`config.mk`:
```
export PLATFORM = asap7
export DESIGN_NAME = idex_stage_flat
export DESIGN_NICKNAME = d
export VERILOG_FILES = /design/src/rtl/idex_stage_if.sv /design/src/rtl/idex_stage.sv /design/src/flat_wrapper.sv
export SDC_FILE = /design/constraint.sdc
export NUM_CORES = 1
export LEC_CHECK = 0
export ABC_AREA = 1
export BUFFER_PORTS_ARGS = -buffer_cell BUFx2_ASAP7_75t_R
export CAP_MARGIN = 20
export CORE_MARGIN = 1.5
export CORE_UTILIZATION = 37
export CORNER = TC
export DETAILED_ROUTE_END_ITERATION = 8
export MAX_ROUTING_LAYER = M5
export SETUP_SLACK_MARGIN = 2.0
export SLEW_MARGIN = 20
export SYNTH_ARGS = -nofsm -noshare
export SYNTH_HDL_FRONTEND = slang
export SYNTH_SLANG_ARGS = --single-unit
export TNS_END_PERCENT = 1
```
`constraint.sdc`:
```
# times in ps, capacitances in fF
create_clock -name CLK -period 1095 [get_ports CLK]
set_clock_uncertainty 20 [all_clocks]
set_input_delay 328.5 -clock CLK [delete_from_list [all_inputs] [get_ports CLK]]
set_output_delay 328.5 -clock CLK [all_outputs]
set_load 0.5 [all_outputs]
```
`src/rtl/idex_stage_if.sv`:
```
// ID/EX stage bus: upstream handshake, regfile read port, writeback snoop,
// flush and the latched execute-side fields. The stage uses the slave modport.
interface idex_stage_if #(
   parameter int XLEN  = 32,
   parameter int CNT_W = 16
);
   logic              id_valid;
   logic              id_ready;
   logic [XLEN-1:0]   id_pc;
   logic [31:0]       id_inst;
   logic [4:0]        rs1_addr;
   logic [4:0]        rs2_addr;
   logic [XLEN-1:0]   rs1_rdata;
   logic [XLEN-1:0]   rs2_rdata;
   logic              wb_we;
   logic [4:0]        wb_rd;
   logic [XLEN-1:0]   wb_data;
   logic              flush;
   logic              ex_valid;
   logic              ex_ready;
   logic [XLEN-1:0]   ex_pc;
   logic [XLEN-1:0]   ex_rs1val;
   logic [XLEN-1:0]   ex_rs2val;
   logic [XLEN-1:0]   ex_imm;
   logic [4:0]        ex_rd;
   logic [3:0]        ex_alu_ctrl;
   logic [1:0]        ex_alu_src_a;
   logic [1:0]        ex_alu_src_b;
   logic              ex_mem_re;
   logic              ex_mem_we;
   logic              ex_reg_write;
   logic              ex_wb_sel;
   logic              ex_illegal;
   logic [CNT_W-1:0]  stall_cnt;

   modport slave (
      input  id_valid, id_pc, id_inst, rs1_rdata, rs2_rdata,
             wb_we, wb_rd, wb_data, flush, ex_ready,
      output id_ready, rs1_addr, rs2_addr, ex_valid, ex_pc, ex_rs1val,
             ex_rs2val, ex_imm, ex_rd, ex_alu_ctrl, ex_alu_src_a,
             ex_alu_src_b, ex_mem_re, ex_mem_we, ex_reg_write, ex_wb_sel,
             ex_illegal, stall_cnt
   );

   modport master (
      output id_valid, id_pc, id_inst, rs1_rdata, rs2_rdata,
             wb_we, wb_rd, wb_data, flush, ex_ready,
      input  id_ready, rs1_addr, rs2_addr, ex_valid, ex_pc, ex_rs1val,
             ex_rs2val, ex_imm, ex_rd, ex_alu_ctrl, ex_alu_src_a,
             ex_alu_src_b, ex_mem_re, ex_mem_we, ex_reg_write, ex_wb_sel,
             ex_illegal, stall_cnt
   );
endinterface

```
`src/rtl/idex_stage.sv`:
```
// RV32I ID/EX stage: decode, load-use/writeback hazard stall, flush, stall counter.
// Optional macro IDEX_WB_BYPASS_EN forwards a same-cycle writeback instead of stalling.
module idex_stage #(
   parameter int XLEN  = 32,
   parameter int CNT_W = 16
) (
   input  logic        CLK,
   input  logic        RST,
   idex_stage_if.slave bus
);
   localparam logic [6:0] OP_LUI    = 7'b0110111;
   localparam logic [6:0] OP_AUIPC  = 7'b0010111;
   localparam logic [6:0] OP_JAL    = 7'b1101111;
   localparam logic [6:0] OP_JALR   = 7'b1100111;
   localparam logic [6:0] OP_BRANCH = 7'b1100011;
   localparam logic [6:0] OP_LOAD   = 7'b0000011;
   localparam logic [6:0] OP_STORE  = 7'b0100011;
   localparam logic [6:0] OP_IMM    = 7'b0010011;
   localparam logic [6:0] OP_REG    = 7'b0110011;

   typedef struct packed {
      logic [XLEN-1:0] pc;
      logic [XLEN-1:0] imm;
      logic [4:0]      rd;
      logic [3:0]      alu_ctrl;
      logic [1:0]      alu_src_a;
      logic [1:0]      alu_src_b;
      logic            mem_re;
      logic            mem_we;
      logic            reg_write;
      logic            wb_sel;
      logic            illegal;
   } ctrl_t;

   function automatic logic [XLEN-1:0] sext32(input logic [31:0] v);
      return XLEN'($signed(v));
   endfunction

   function automatic logic [XLEN-1:0] imm_i(input logic [31:0] inst);
      return sext32({{20{inst[31]}}, inst[31:20]});
   endfunction

   function automatic logic [XLEN-1:0] imm_s(input logic [31:0] inst);
      return sext32({{20{inst[31]}}, inst[31:25], inst[11:7]});
   endfunction

   function automatic logic [XLEN-1:0] imm_b(input logic [31:0] inst);
      return sext32({{19{inst[31]}}, inst[31], inst[7], inst[30:25], inst[11:8], 1'b0});
   endfunction

   function automatic logic [XLEN-1:0] imm_u(input logic [31:0] inst);
      return sext32({inst[31:12], 12'b0});
   endfunction

   function automatic logic [XLEN-1:0] imm_j(input logic [31:0] inst);
      return sext32({{11{inst[31]}}, inst[31], inst[19:12], inst[20], inst[30:21], 1'b0});
   endfunction

   ctrl_t            dec_s;
   ctrl_t            ex_r;
   logic             ex_valid_r;
   logic [XLEN-1:0]  ex_rs1val_r;
   logic [XLEN-1:0]  ex_rs2val_r;
   logic [CNT_W-1:0] stall_cnt_r;
   logic [6:0]       opcode_s;
   logic [2:0]       funct3_s;
   logic [4:0]       rs1_s;
   logic [4:0]       rs2_s;
   logic             use_rs1_s;
   logic             use_rs2_s;
   logic             lu_hazard_s;
   logic             wb_hazard_s;
   logic             hazard_s;
   logic             id_ready_s;
   logic [XLEN-1:0]  rs1val_s;
   logic [XLEN-1:0]  rs2val_s;

   assign opcode_s = bus.id_inst[6:0];
   assign funct3_s = bus.id_inst[14:12];
   assign rs1_s    = bus.id_inst[19:15];
   assign rs2_s    = bus.id_inst[24:20];
   assign bus.rs1_addr = rs1_s;
   assign bus.rs2_addr = rs2_s;

   assign use_rs1_s = (opcode_s == OP_JALR) | (opcode_s == OP_BRANCH) | (opcode_s == OP_LOAD) |
                      (opcode_s == OP_STORE) | (opcode_s == OP_IMM) | (opcode_s == OP_REG);
   assign use_rs2_s = (opcode_s == OP_REG) | (opcode_s == OP_STORE) | (opcode_s == OP_BRANCH);

   assign lu_hazard_s = ex_valid_r & ex_r.mem_re & (ex_r.rd != 5'd0) &
                        ((use_rs1_s & (ex_r.rd == rs1_s)) | (use_rs2_s & (ex_r.rd == rs2_s)));
   assign hazard_s    = lu_hazard_s | wb_hazard_s;
   assign id_ready_s  = bus.flush | (~hazard_s & (~ex_valid_r | bus.ex_ready));
   assign bus.id_ready = id_ready_s;

`ifdef IDEX_WB_BYPASS_EN
   // Forward a writeback that targets a register being read this cycle.
   always_comb begin
      wb_hazard_s = 1'b0;
      if (bus.wb_we && (bus.wb_rd != 5'd0) && (bus.wb_rd == rs1_s)) begin
         rs1val_s = bus.wb_data;
      end else begin
         rs1val_s = bus.rs1_rdata;
      end
      if (bus.wb_we && (bus.wb_rd != 5'd0) && (bus.wb_rd == rs2_s)) begin
         rs2val_s = bus.wb_data;
      end else begin
         rs2val_s = bus.rs2_rdata;
      end
   end
`else
   // Without forwarding, a writeback to a used source stalls one cycle for the regfile.
   always_comb begin
      rs1val_s    = bus.rs1_rdata;
      rs2val_s    = bus.rs2_rdata;
      wb_hazard_s = bus.wb_we & (bus.wb_rd != 5'd0) &
                    ((use_rs1_s & (bus.wb_rd == rs1_s)) | (use_rs2_s & (bus.wb_rd == rs2_s)));
   end
`endif

   // Instruction decode into the control fields latched by ID/EX.
   always_comb begin
      dec_s    = '0;
      dec_s.pc = bus.id_pc;
      dec_s.rd = bus.id_inst[11:7];
      case (opcode_s)
         OP_LUI: begin
            dec_s.imm = imm_u(bus.id_inst); dec_s.alu_src_a = 2'b10; dec_s.alu_src_b = 2'b01;
            dec_s.reg_write = 1'b1;
         end
         OP_AUIPC: begin
            dec_s.imm = imm_u(bus.id_inst); dec_s.alu_src_a = 2'b01; dec_s.alu_src_b = 2'b01;
            dec_s.reg_write = 1'b1;
         end
         OP_JAL: begin
            dec_s.imm = imm_j(bus.id_inst); dec_s.alu_src_a = 2'b01; dec_s.alu_src_b = 2'b10;
            dec_s.reg_write = 1'b1;
         end
         OP_JALR: begin
            dec_s.imm = imm_i(bus.id_inst); dec_s.alu_src_a = 2'b01; dec_s.alu_src_b = 2'b10;
            dec_s.reg_write = 1'b1;
         end
         OP_BRANCH: begin
            dec_s.imm = imm_b(bus.id_inst); dec_s.alu_ctrl = 4'b1000; dec_s.rd = 5'd0;
         end
         OP_LOAD: begin
            dec_s.imm = imm_i(bus.id_inst); dec_s.alu_src_b = 2'b01; dec_s.mem_re = 1'b1;
            dec_s.reg_write = 1'b1; dec_s.wb_sel = 1'b1;
         end
         OP_STORE: begin
            dec_s.imm = imm_s(bus.id_inst); dec_s.alu_src_b = 2'b01; dec_s.mem_we = 1'b1;
            dec_s.rd = 5'd0;
         end
         OP_IMM: begin
            // Only the right shifts carry funct7[5] (SRLI vs SRAI) into the ALU code.
            dec_s.imm = imm_i(bus.id_inst); dec_s.alu_src_b = 2'b01; dec_s.reg_write = 1'b1;
            if (funct3_s == 3'b101) begin
               dec_s.alu_ctrl = {bus.id_inst[30], funct3_s};
            end else begin
               dec_s.alu_ctrl = {1'b0, funct3_s};
            end
         end
         OP_REG: begin
            dec_s.alu_ctrl = {bus.id_inst[30], funct3_s}; dec_s.reg_write = 1'b1;
         end
         default: begin
            dec_s.illegal = 1'b1;
         end
      endcase
   end

   // ID/EX register and stall counter.
   always_ff @(posedge CLK) begin
      if (RST) begin
         ex_valid_r  <= 1'b0;
         ex_r        <= '0;
         ex_rs1val_r <= '0;
         ex_rs2val_r <= '0;
         stall_cnt_r <= '0;
      end else begin
         if (bus.flush) begin
            ex_valid_r <= 1'b0;
         end else if (hazard_s && bus.ex_ready) begin
            ex_valid_r <= 1'b0;
         end else if (bus.id_valid && id_ready_s) begin
            ex_valid_r  <= 1'b1;
            ex_r        <= dec_s;
            ex_rs1val_r <= rs1val_s;
            ex_rs2val_r <= rs2val_s;
         end else if (bus.ex_ready) begin
            ex_valid_r <= 1'b0;
         end else begin
            ex_valid_r <= ex_valid_r;
         end
         if (bus.id_valid && hazard_s && !bus.flush && (stall_cnt_r != '1)) begin
            stall_cnt_r <= stall_cnt_r + CNT_W'(1);
         end else begin
            stall_cnt_r <= stall_cnt_r;
         end
      end
   end

   assign bus.ex_valid     = ex_valid_r;
   assign bus.ex_pc        = ex_r.pc;
   assign bus.ex_rs1val    = ex_rs1val_r;
   assign bus.ex_rs2val    = ex_rs2val_r;
   assign bus.ex_imm       = ex_r.imm;
   assign bus.ex_rd        = ex_r.rd;
   assign bus.ex_alu_ctrl  = ex_r.alu_ctrl;
   assign bus.ex_alu_src_a = ex_r.alu_src_a;
   assign bus.ex_alu_src_b = ex_r.alu_src_b;
   assign bus.ex_mem_re    = ex_r.mem_re;
   assign bus.ex_mem_we    = ex_r.mem_we;
   assign bus.ex_reg_write = ex_r.reg_write;
   assign bus.ex_wb_sel    = ex_r.wb_sel;
   assign bus.ex_illegal   = ex_r.illegal;
   assign bus.stall_cnt    = stall_cnt_r;
endmodule
```
`src/flat_wrapper.sv`:
```
// flat-port wrapper written by rule: the top's interface ports become plain ports
module idex_stage_flat 
#(
   parameter int XLEN  = 32,
   parameter int CNT_W = 16
)
  (CLK, RST, bus_id_valid, bus_id_pc, bus_id_inst, bus_rs1_rdata, bus_rs2_rdata, bus_wb_we, bus_wb_rd, bus_wb_data, bus_flush, bus_ex_ready, bus_id_ready, bus_rs1_addr, bus_rs2_addr, bus_ex_valid, bus_ex_pc, bus_ex_rs1val, bus_ex_rs2val, bus_ex_imm, bus_ex_rd, bus_ex_alu_ctrl, bus_ex_alu_src_a, bus_ex_alu_src_b, bus_ex_mem_re, bus_ex_mem_we, bus_ex_reg_write, bus_ex_wb_sel, bus_ex_illegal, bus_stall_cnt);
  idex_stage_if #(.XLEN(XLEN), .CNT_W(CNT_W)) bus_i ();
  input  logic CLK;
  input  logic RST;
  input wire logic [$bits(bus_i.id_valid)-1:0] bus_id_valid;
  input wire logic [$bits(bus_i.id_pc)-1:0] bus_id_pc;
  input wire logic [$bits(bus_i.id_inst)-1:0] bus_id_inst;
  input wire logic [$bits(bus_i.rs1_rdata)-1:0] bus_rs1_rdata;
  input wire logic [$bits(bus_i.rs2_rdata)-1:0] bus_rs2_rdata;
  input wire logic [$bits(bus_i.wb_we)-1:0] bus_wb_we;
  input wire logic [$bits(bus_i.wb_rd)-1:0] bus_wb_rd;
  input wire logic [$bits(bus_i.wb_data)-1:0] bus_wb_data;
  input wire logic [$bits(bus_i.flush)-1:0] bus_flush;
  input wire logic [$bits(bus_i.ex_ready)-1:0] bus_ex_ready;
  output wire logic [$bits(bus_i.id_ready)-1:0] bus_id_ready;
  output wire logic [$bits(bus_i.rs1_addr)-1:0] bus_rs1_addr;
  output wire logic [$bits(bus_i.rs2_addr)-1:0] bus_rs2_addr;
  output wire logic [$bits(bus_i.ex_valid)-1:0] bus_ex_valid;
  output wire logic [$bits(bus_i.ex_pc)-1:0] bus_ex_pc;
  output wire logic [$bits(bus_i.ex_rs1val)-1:0] bus_ex_rs1val;
  output wire logic [$bits(bus_i.ex_rs2val)-1:0] bus_ex_rs2val;
  output wire logic [$bits(bus_i.ex_imm)-1:0] bus_ex_imm;
  output wire logic [$bits(bus_i.ex_rd)-1:0] bus_ex_rd;
  output wire logic [$bits(bus_i.ex_alu_ctrl)-1:0] bus_ex_alu_ctrl;
  output wire logic [$bits(bus_i.ex_alu_src_a)-1:0] bus_ex_alu_src_a;
  output wire logic [$bits(bus_i.ex_alu_src_b)-1:0] bus_ex_alu_src_b;
  output wire logic [$bits(bus_i.ex_mem_re)-1:0] bus_ex_mem_re;
  output wire logic [$bits(bus_i.ex_mem_we)-1:0] bus_ex_mem_we;
  output wire logic [$bits(bus_i.ex_reg_write)-1:0] bus_ex_reg_write;
  output wire logic [$bits(bus_i.ex_wb_sel)-1:0] bus_ex_wb_sel;
  output wire logic [$bits(bus_i.ex_illegal)-1:0] bus_ex_illegal;
  output wire logic [$bits(bus_i.stall_cnt)-1:0] bus_stall_cnt;
  assign bus_i.id_valid = bus_id_valid;
  assign bus_i.id_pc = bus_id_pc;
  assign bus_i.id_inst = bus_id_inst;
  assign bus_i.rs1_rdata = bus_rs1_rdata;
  assign bus_i.rs2_rdata = bus_rs2_rdata;
  assign bus_i.wb_we = bus_wb_we;
  assign bus_i.wb_rd = bus_wb_rd;
  assign bus_i.wb_data = bus_wb_data;
  assign bus_i.flush = bus_flush;
  assign bus_i.ex_ready = bus_ex_ready;
  assign bus_id_ready = bus_i.id_ready;
  assign bus_rs1_addr = bus_i.rs1_addr;
  assign bus_rs2_addr = bus_i.rs2_addr;
  assign bus_ex_valid = bus_i.ex_valid;
  assign bus_ex_pc = bus_i.ex_pc;
  assign bus_ex_rs1val = bus_i.ex_rs1val;
  assign bus_ex_rs2val = bus_i.ex_rs2val;
  assign bus_ex_imm = bus_i.ex_imm;
  assign bus_ex_rd = bus_i.ex_rd;
  assign bus_ex_alu_ctrl = bus_i.ex_alu_ctrl;
  assign bus_ex_alu_src_a = bus_i.ex_alu_src_a;
  assign bus_ex_alu_src_b = bus_i.ex_alu_src_b;
  assign bus_ex_mem_re = bus_i.ex_mem_re;
  assign bus_ex_mem_we = bus_i.ex_mem_we;
  assign bus_ex_reg_write = bus_i.ex_reg_write;
  assign bus_ex_wb_sel = bus_i.ex_wb_sel;
  assign bus_ex_illegal = bus_i.ex_illegal;
  assign bus_stall_cnt = bus_i.stall_cnt;
  idex_stage #(.XLEN(XLEN), .CNT_W(CNT_W)) u_core (.CLK(CLK), .RST(RST), .bus(bus_i));
endmodule
```
Word-level counts from Yosys, hierarchy flattened
Index checks and enable logic that the tools add are counted.
Widths: inputs -> output; s select.
{ "word_totals": {"ff_bits": 162, "latchBits": 0, "mem_bits_rw": 0, "mem_bits_ro": 0, "elab_cells": 87, "mem_count": 0} }
{ "op_classes": {"addsub": 1, "n_mul": 0, "div": 0, "n_lt_le_gt_ge": 0, "n_eq_ne": 15, "n_shift": 0, "mux": 12, "n_bitwise": 26, "reduce_logical": 19} }
{ "op_table": {"columns": ["op", "count"], "rows": [
  ["$pmux 32 s5", 1],
  ["$eq 7x6->1 const B", 3],
  ["$eq 7x7->1 const B", 3],
  ["$eq 5x5->1", 4],
  ["$add 16x1->16 const B", 1],
  ["$ne 16x16->1 const B", 1],
  ["$eq 7x5->1 const B", 2],
  ["$or 1x1->1", 12],
  ["$pmux 4 s3", 1],
  ["$and 1x1->1", 10],
  ["$reduce_bool 5->1", 2],
  ["$reduce_or 3->1", 3],
  ["$reduce_or 9->1", 1],
  ["$pmux 2 s2", 2],
  ["$eq 7x2->1 const B", 1],
  ["$reduce_or 7->1", 1],
  ["$mux 1", 6],
  ["$reduce_or 2->1", 3],
  ["$logic_and 1x1->1", 5],
  ["$mux 5", 1],
  ["$reduce_or 5->1", 1],
  ["$mux 4", 1],
  ["$not 1->1", 4],
  ["$eq 3x3->1 const B", 1],
  ["other kinds (3)", 3]
]} }

Depth between registers and ports, before layout
{ "depth": {"depth_word": 15, "depth_mapped": 14, "mapped_depth_nobuf": 12} }

Worst setup path after synthesis
Ideal clock, no wire load.
{ "synth_path": {"kind": "input -> output", "startpoint": "input bus_id_inst[6]", "endpoint": "output bus_id_ready", "t_arrival_ps": 480.1, "required_time_ps": 746.5, "setup_slack_ps": 266.4, "path_stages": 8, "path_buffers": 1, "path_cell_list": "BUFx6f INVx1 AND3x1 OAI21x1 OAI21x1 NAND2x2 NAND3x1 NAND2x1"} }
{ "synth_between": {"elab_chain_cells": 13, "elab_cells_between_ends": 25, "cone_classes": "eq/ne: 6; bitwise: 19"} }
{ "synth_lines": {"columns": ["element", "line_no", "text"], "rows": [
  ["start: declaration", "flat_wrapper.sv:13", "input wire logic [$bits(bus_i.id_inst)-1:0] bus_id_inst;"],
  ["$eq 7x7->1, on equally long branches", "idex_stage.sv:85, idex_stage.sv:87", null],
  ["$or 1x1->1 (3 in a row)", "idex_stage.sv:85", "assign use_rs1_s = (opcode_s == OP_JALR) | (opcode_s == OP_BRANCH) | (opcode_s == OP_LOAD) |"],
  ["$or 1x1->1 (2 in a row)", "idex_stage.sv:86", "(opcode_s == OP_STORE) | (opcode_s == OP_IMM) | (opcode_s == OP_REG);"],
  ["$and 1x1->1, on equally long branches", "idex_stage.sv:90, idex_stage.sv:116", null],
  ["$or 1x1->1, on equally long branches", "idex_stage.sv:90, idex_stage.sv:116", null],
  ["$and 1x1->1, on equally long branches", "idex_stage.sv:89, idex_stage.sv:115", null],
  ["$or 1x1->1 *", "idex_stage.sv:91", "assign hazard_s = lu_hazard_s | wb_hazard_s;"],
  ["$not 1->1 *", "idex_stage.sv:92", "assign id_ready_s = bus.flush | (~hazard_s & (~ex_valid_r | bus.ex_ready));"],
  ["$and 1x1->1 *", "idex_stage.sv:92", null],
  ["$or 1x1->1 *", "idex_stage.sv:92", null],
  ["end: declaration", "flat_wrapper.sv:21", "output wire logic [$bits(bus_i.id_ready)-1:0] bus_id_ready;"]
]} }
Mark *: on every way between the ends. The rest lies on a longest branch, timed or not.

Worst setup path after layout
{ "layout_path": {"startpoint": "input bus_id_inst[5]", "endpoint": "output bus_id_ready"} }
Same word-level chain as after synthesis.

==> impl_metrics.ini <==
[outcome]
status = completed

[detailed_routing]
post_drt_wl_per_cell_um = 2.45
drc = 0
ant_nets = 0
firstDrtPassIters = 4
viasPerCell = 6.99
first_iter_violations = 137
wl_m4_um = 420
m3_wirelength_um = 1650
finalWirelength_um = 3820
via_count = 10900
wirelength_m2_um = 1530

[die]
fp-row-count = 74
coreArea_um2 = 402
io_pins = 345
die_h_um = 23.2
start_util_pct = 37.4
die_area_um2 = 537
dieWidth_um = 23.2

[clock_network]
clk_pin_slew_ps = 17
clock_sinks = 162
cts_buffers = 17
holdBufCountCts = 0
cts_max_level = 4
clk_path_buf_depth = 2
insertion_delay_ps = 89
clock-root-buffer = BUFx4
ctsResizeCount = 0
cts_setup_buffers = 0
cts_tree = built

[sta]
max_freq_mhz = 1120
post-route-min-period_ps = 891
hold_slack_ps = 42.6
finalHoldViolCount = 0
tightest_slew_ps = 259
maxSlewHeadroom_pct = 19.2
setup_violations = 0
finalCritPeriodShare_pct = 81.3
tns_ps = 0
maxSlewViolCount = 0
rsz0062_at_grt = false

[min_path]
hold_path_class = flip-flop to flip-flop

[layout]
drive_gt1_share_pct = 30.5
antenna_cells = 0
final_util_pct = 44.9
area_delta_synth_final_pct = 19.8
fin_area_um2 = 181
fin_nets = 1565

[setup_path]
crit_path_start_kind = primary input
critPathCaptureType = primary output
crit_fanout = 5
cp.arrival_ps = 542
reg2reg_setup_slack_ps = 565
worstSetupPathType = primary input to primary output
required_ps = 747

[synth]
ys_types = 33
synth.cell_area_um2 = 151
synthCells = 1148
syn_nets = 1319
synth_top_area_share_pct = 31.4
yosysTopAreaCell = DFFHQNx1
ys_seq_area_share_pct = 31.4
synth_area_leaders = DFFHQNx1 (31%), NAND3x1 (18%), AOI21x1 (13%), OAI21x1 (12%), INVx1 (5.7%)
ys_ff_latch = 162
ys_warn_count = 1
avgSynthCellArea_um2 = 0.131

[place]
gp_congestion = 0.596
hpwl_um = 2750
io_buffers = 312
placed_cell_area_um2 = 170

[global_route]
grt_pass1_wl_um = 5690
grt_overflow = 0
grt_max_degree = 117
gr-usage-all-layers_pct = 11.0
grt_pass1_vias = 9897

[power]
leakagePower_nw = 158
peakVddDrop_v = 0.00105
powerDensity_nw_per_um2 = 2500

[run]
cap_violations = 0
-- per-layer routing --
metal | vias up | share of wire (%) | GRT usage, %
M6 | 0 | 0 | -
M4 | 179 | 11 | 3.80
M1 | 4214 | - | -
M5 | 0 | 5.8 | 3.39
M7 | - | 0 | -
M2 | 5828 | 40 | 19.7
M3 | 645 | 43 | 14.9
-- path summary, 6_finish.rpt --
| check | endpoint | start | cells past startpoint |
|---|---|---|---|
| worst max-delay path | bus_id_ready | bus_id_inst[5] | 11 |
| worst min-delay path | u_core.bus.ex_rs2val[21] | u_core.bus.ex_rs2val[21] | 3 |
| worst max register to register | u_core.bus.ex_rs1val[15] | u_core.bus.ex_rd[1] | 11 |
| worst min register to register | u_core.bus.ex_rs2val[21] | u_core.bus.ex_rs2val[21] | 3 |
-- kinds of logic (layout without fill, tap and decap cells) --
logic type	Yosys count	after routing	share of synthesized area (%)
AO/OA/AOI/OAI	371	371	28.2
AND/OR/NAND/NOR	270	270	24.6
flip-flops	162	162	31.4
buffers and inverters	308	567	12.0
XOR/XNOR	37	37	3.94
-- synth_stat cells, drive strengths merged --
cell / instances
OR2: 2
OR4: 1
NAND2: 20
XOR2: 27
NAND3: 171
AND2: 7
OAI22: 4
AOI21: 170
OAI21: 153
INV: 200
AO21: 38
DFFHQN: 162
BUF: 108
AOI22: 2
AOI211: 2
NOR3: 2
NOR2: 50
AO32: 2
OR3: 4
XNOR2: 10
AND4: 1
AND3: 12
-- power by group --
group	switching, mW	internal (mW)
Sequential	0.00187	0.182
Clock	0.0735	0.113
Combinational	0.0493	0.0303
Total	0.125	0.326
-- through the flow --
stage / setup WS, ps / power (mW) / cells
floorplan: 266 / 0.247 / 1148
global placement: 207 / 0.266 / 1513
detailed placement: 204 / 0.267 / 1513
CTS: 204 / 0.451 / 1545
global route: 192 / 0.464 / 1555
finish: 204 / 0.451 / 1555
-- placed cells by master, fill, tap and decap left out, types with 4 or more instances in the layout --
master | synthesis | routed
BUFx2 | 79 | 311
INVx1 | 196 | 195
NAND3x1 | 170 | 170
AOI21x1 | 170 | 170
DFFHQNx1 | 162 | 162
OAI21x1 | 153 | 153
NOR2x1 | 43 | 43
AO21x1 | 38 | 38
XOR2x2 | 27 | 27
BUFx10 | 0 | 18
NAND2x1 | 17 | 17
AND3x1 | 12 | 12
BUFx24 | 0 | 12
XNOR2x2 | 10 | 10
BUFx3 | 10 | 8
NOR2x2 | 7 | 7
AND2x2 | 6 | 6
BUFx6f | 12 | 5
INVx2 | 4 | 4
OR3x1 | 4 | 4
OAI22x1 | 4 | 4
BUFx4f | 1 | 4
-- flip-flops by register name, summed over array words and instances (netlist names), 2 cells and up --
| register | count |
|---|---|
| u_core.bus.stall_cnt | 16 |
| u_core.bus.ex_imm | 32 |
| u_core.bus.ex_alu_src_b | 2 |
| u_core.bus.ex_alu_src_a | 2 |
| u_core.bus.ex_rd | 5 |
| u_core.bus.ex_alu_ctrl | 4 |
| u_core.bus.ex_rs2val | 32 |
| u_core.bus.ex_pc | 32 |
| u_core.bus.ex_rs1val | 32 |
-- worst max-delay path: stages --
cell	delay, ps
BUFx2	26
INVx2	16
NOR2x2	18
NAND2x2	21
NOR2x2	17
NOR2x2	17
AOI21x1	16
NAND2x2	22
NAND3x1	17
NAND2x1	17
BUFx2	21
-- area by class of cell --
class / count / area, um^2
repair buffers: 335 / 28.4
clock buffers: 26 / 5.79
flip-flops and latches: 162 / 47.2
fillers: 2075 / 222
inverters: 200 / 8.85
well taps: 148 / 4.32
clock inverters: 6 / 0.539
multi-input cells: 678 / 85.4
(Power assumes the default switching activity.)
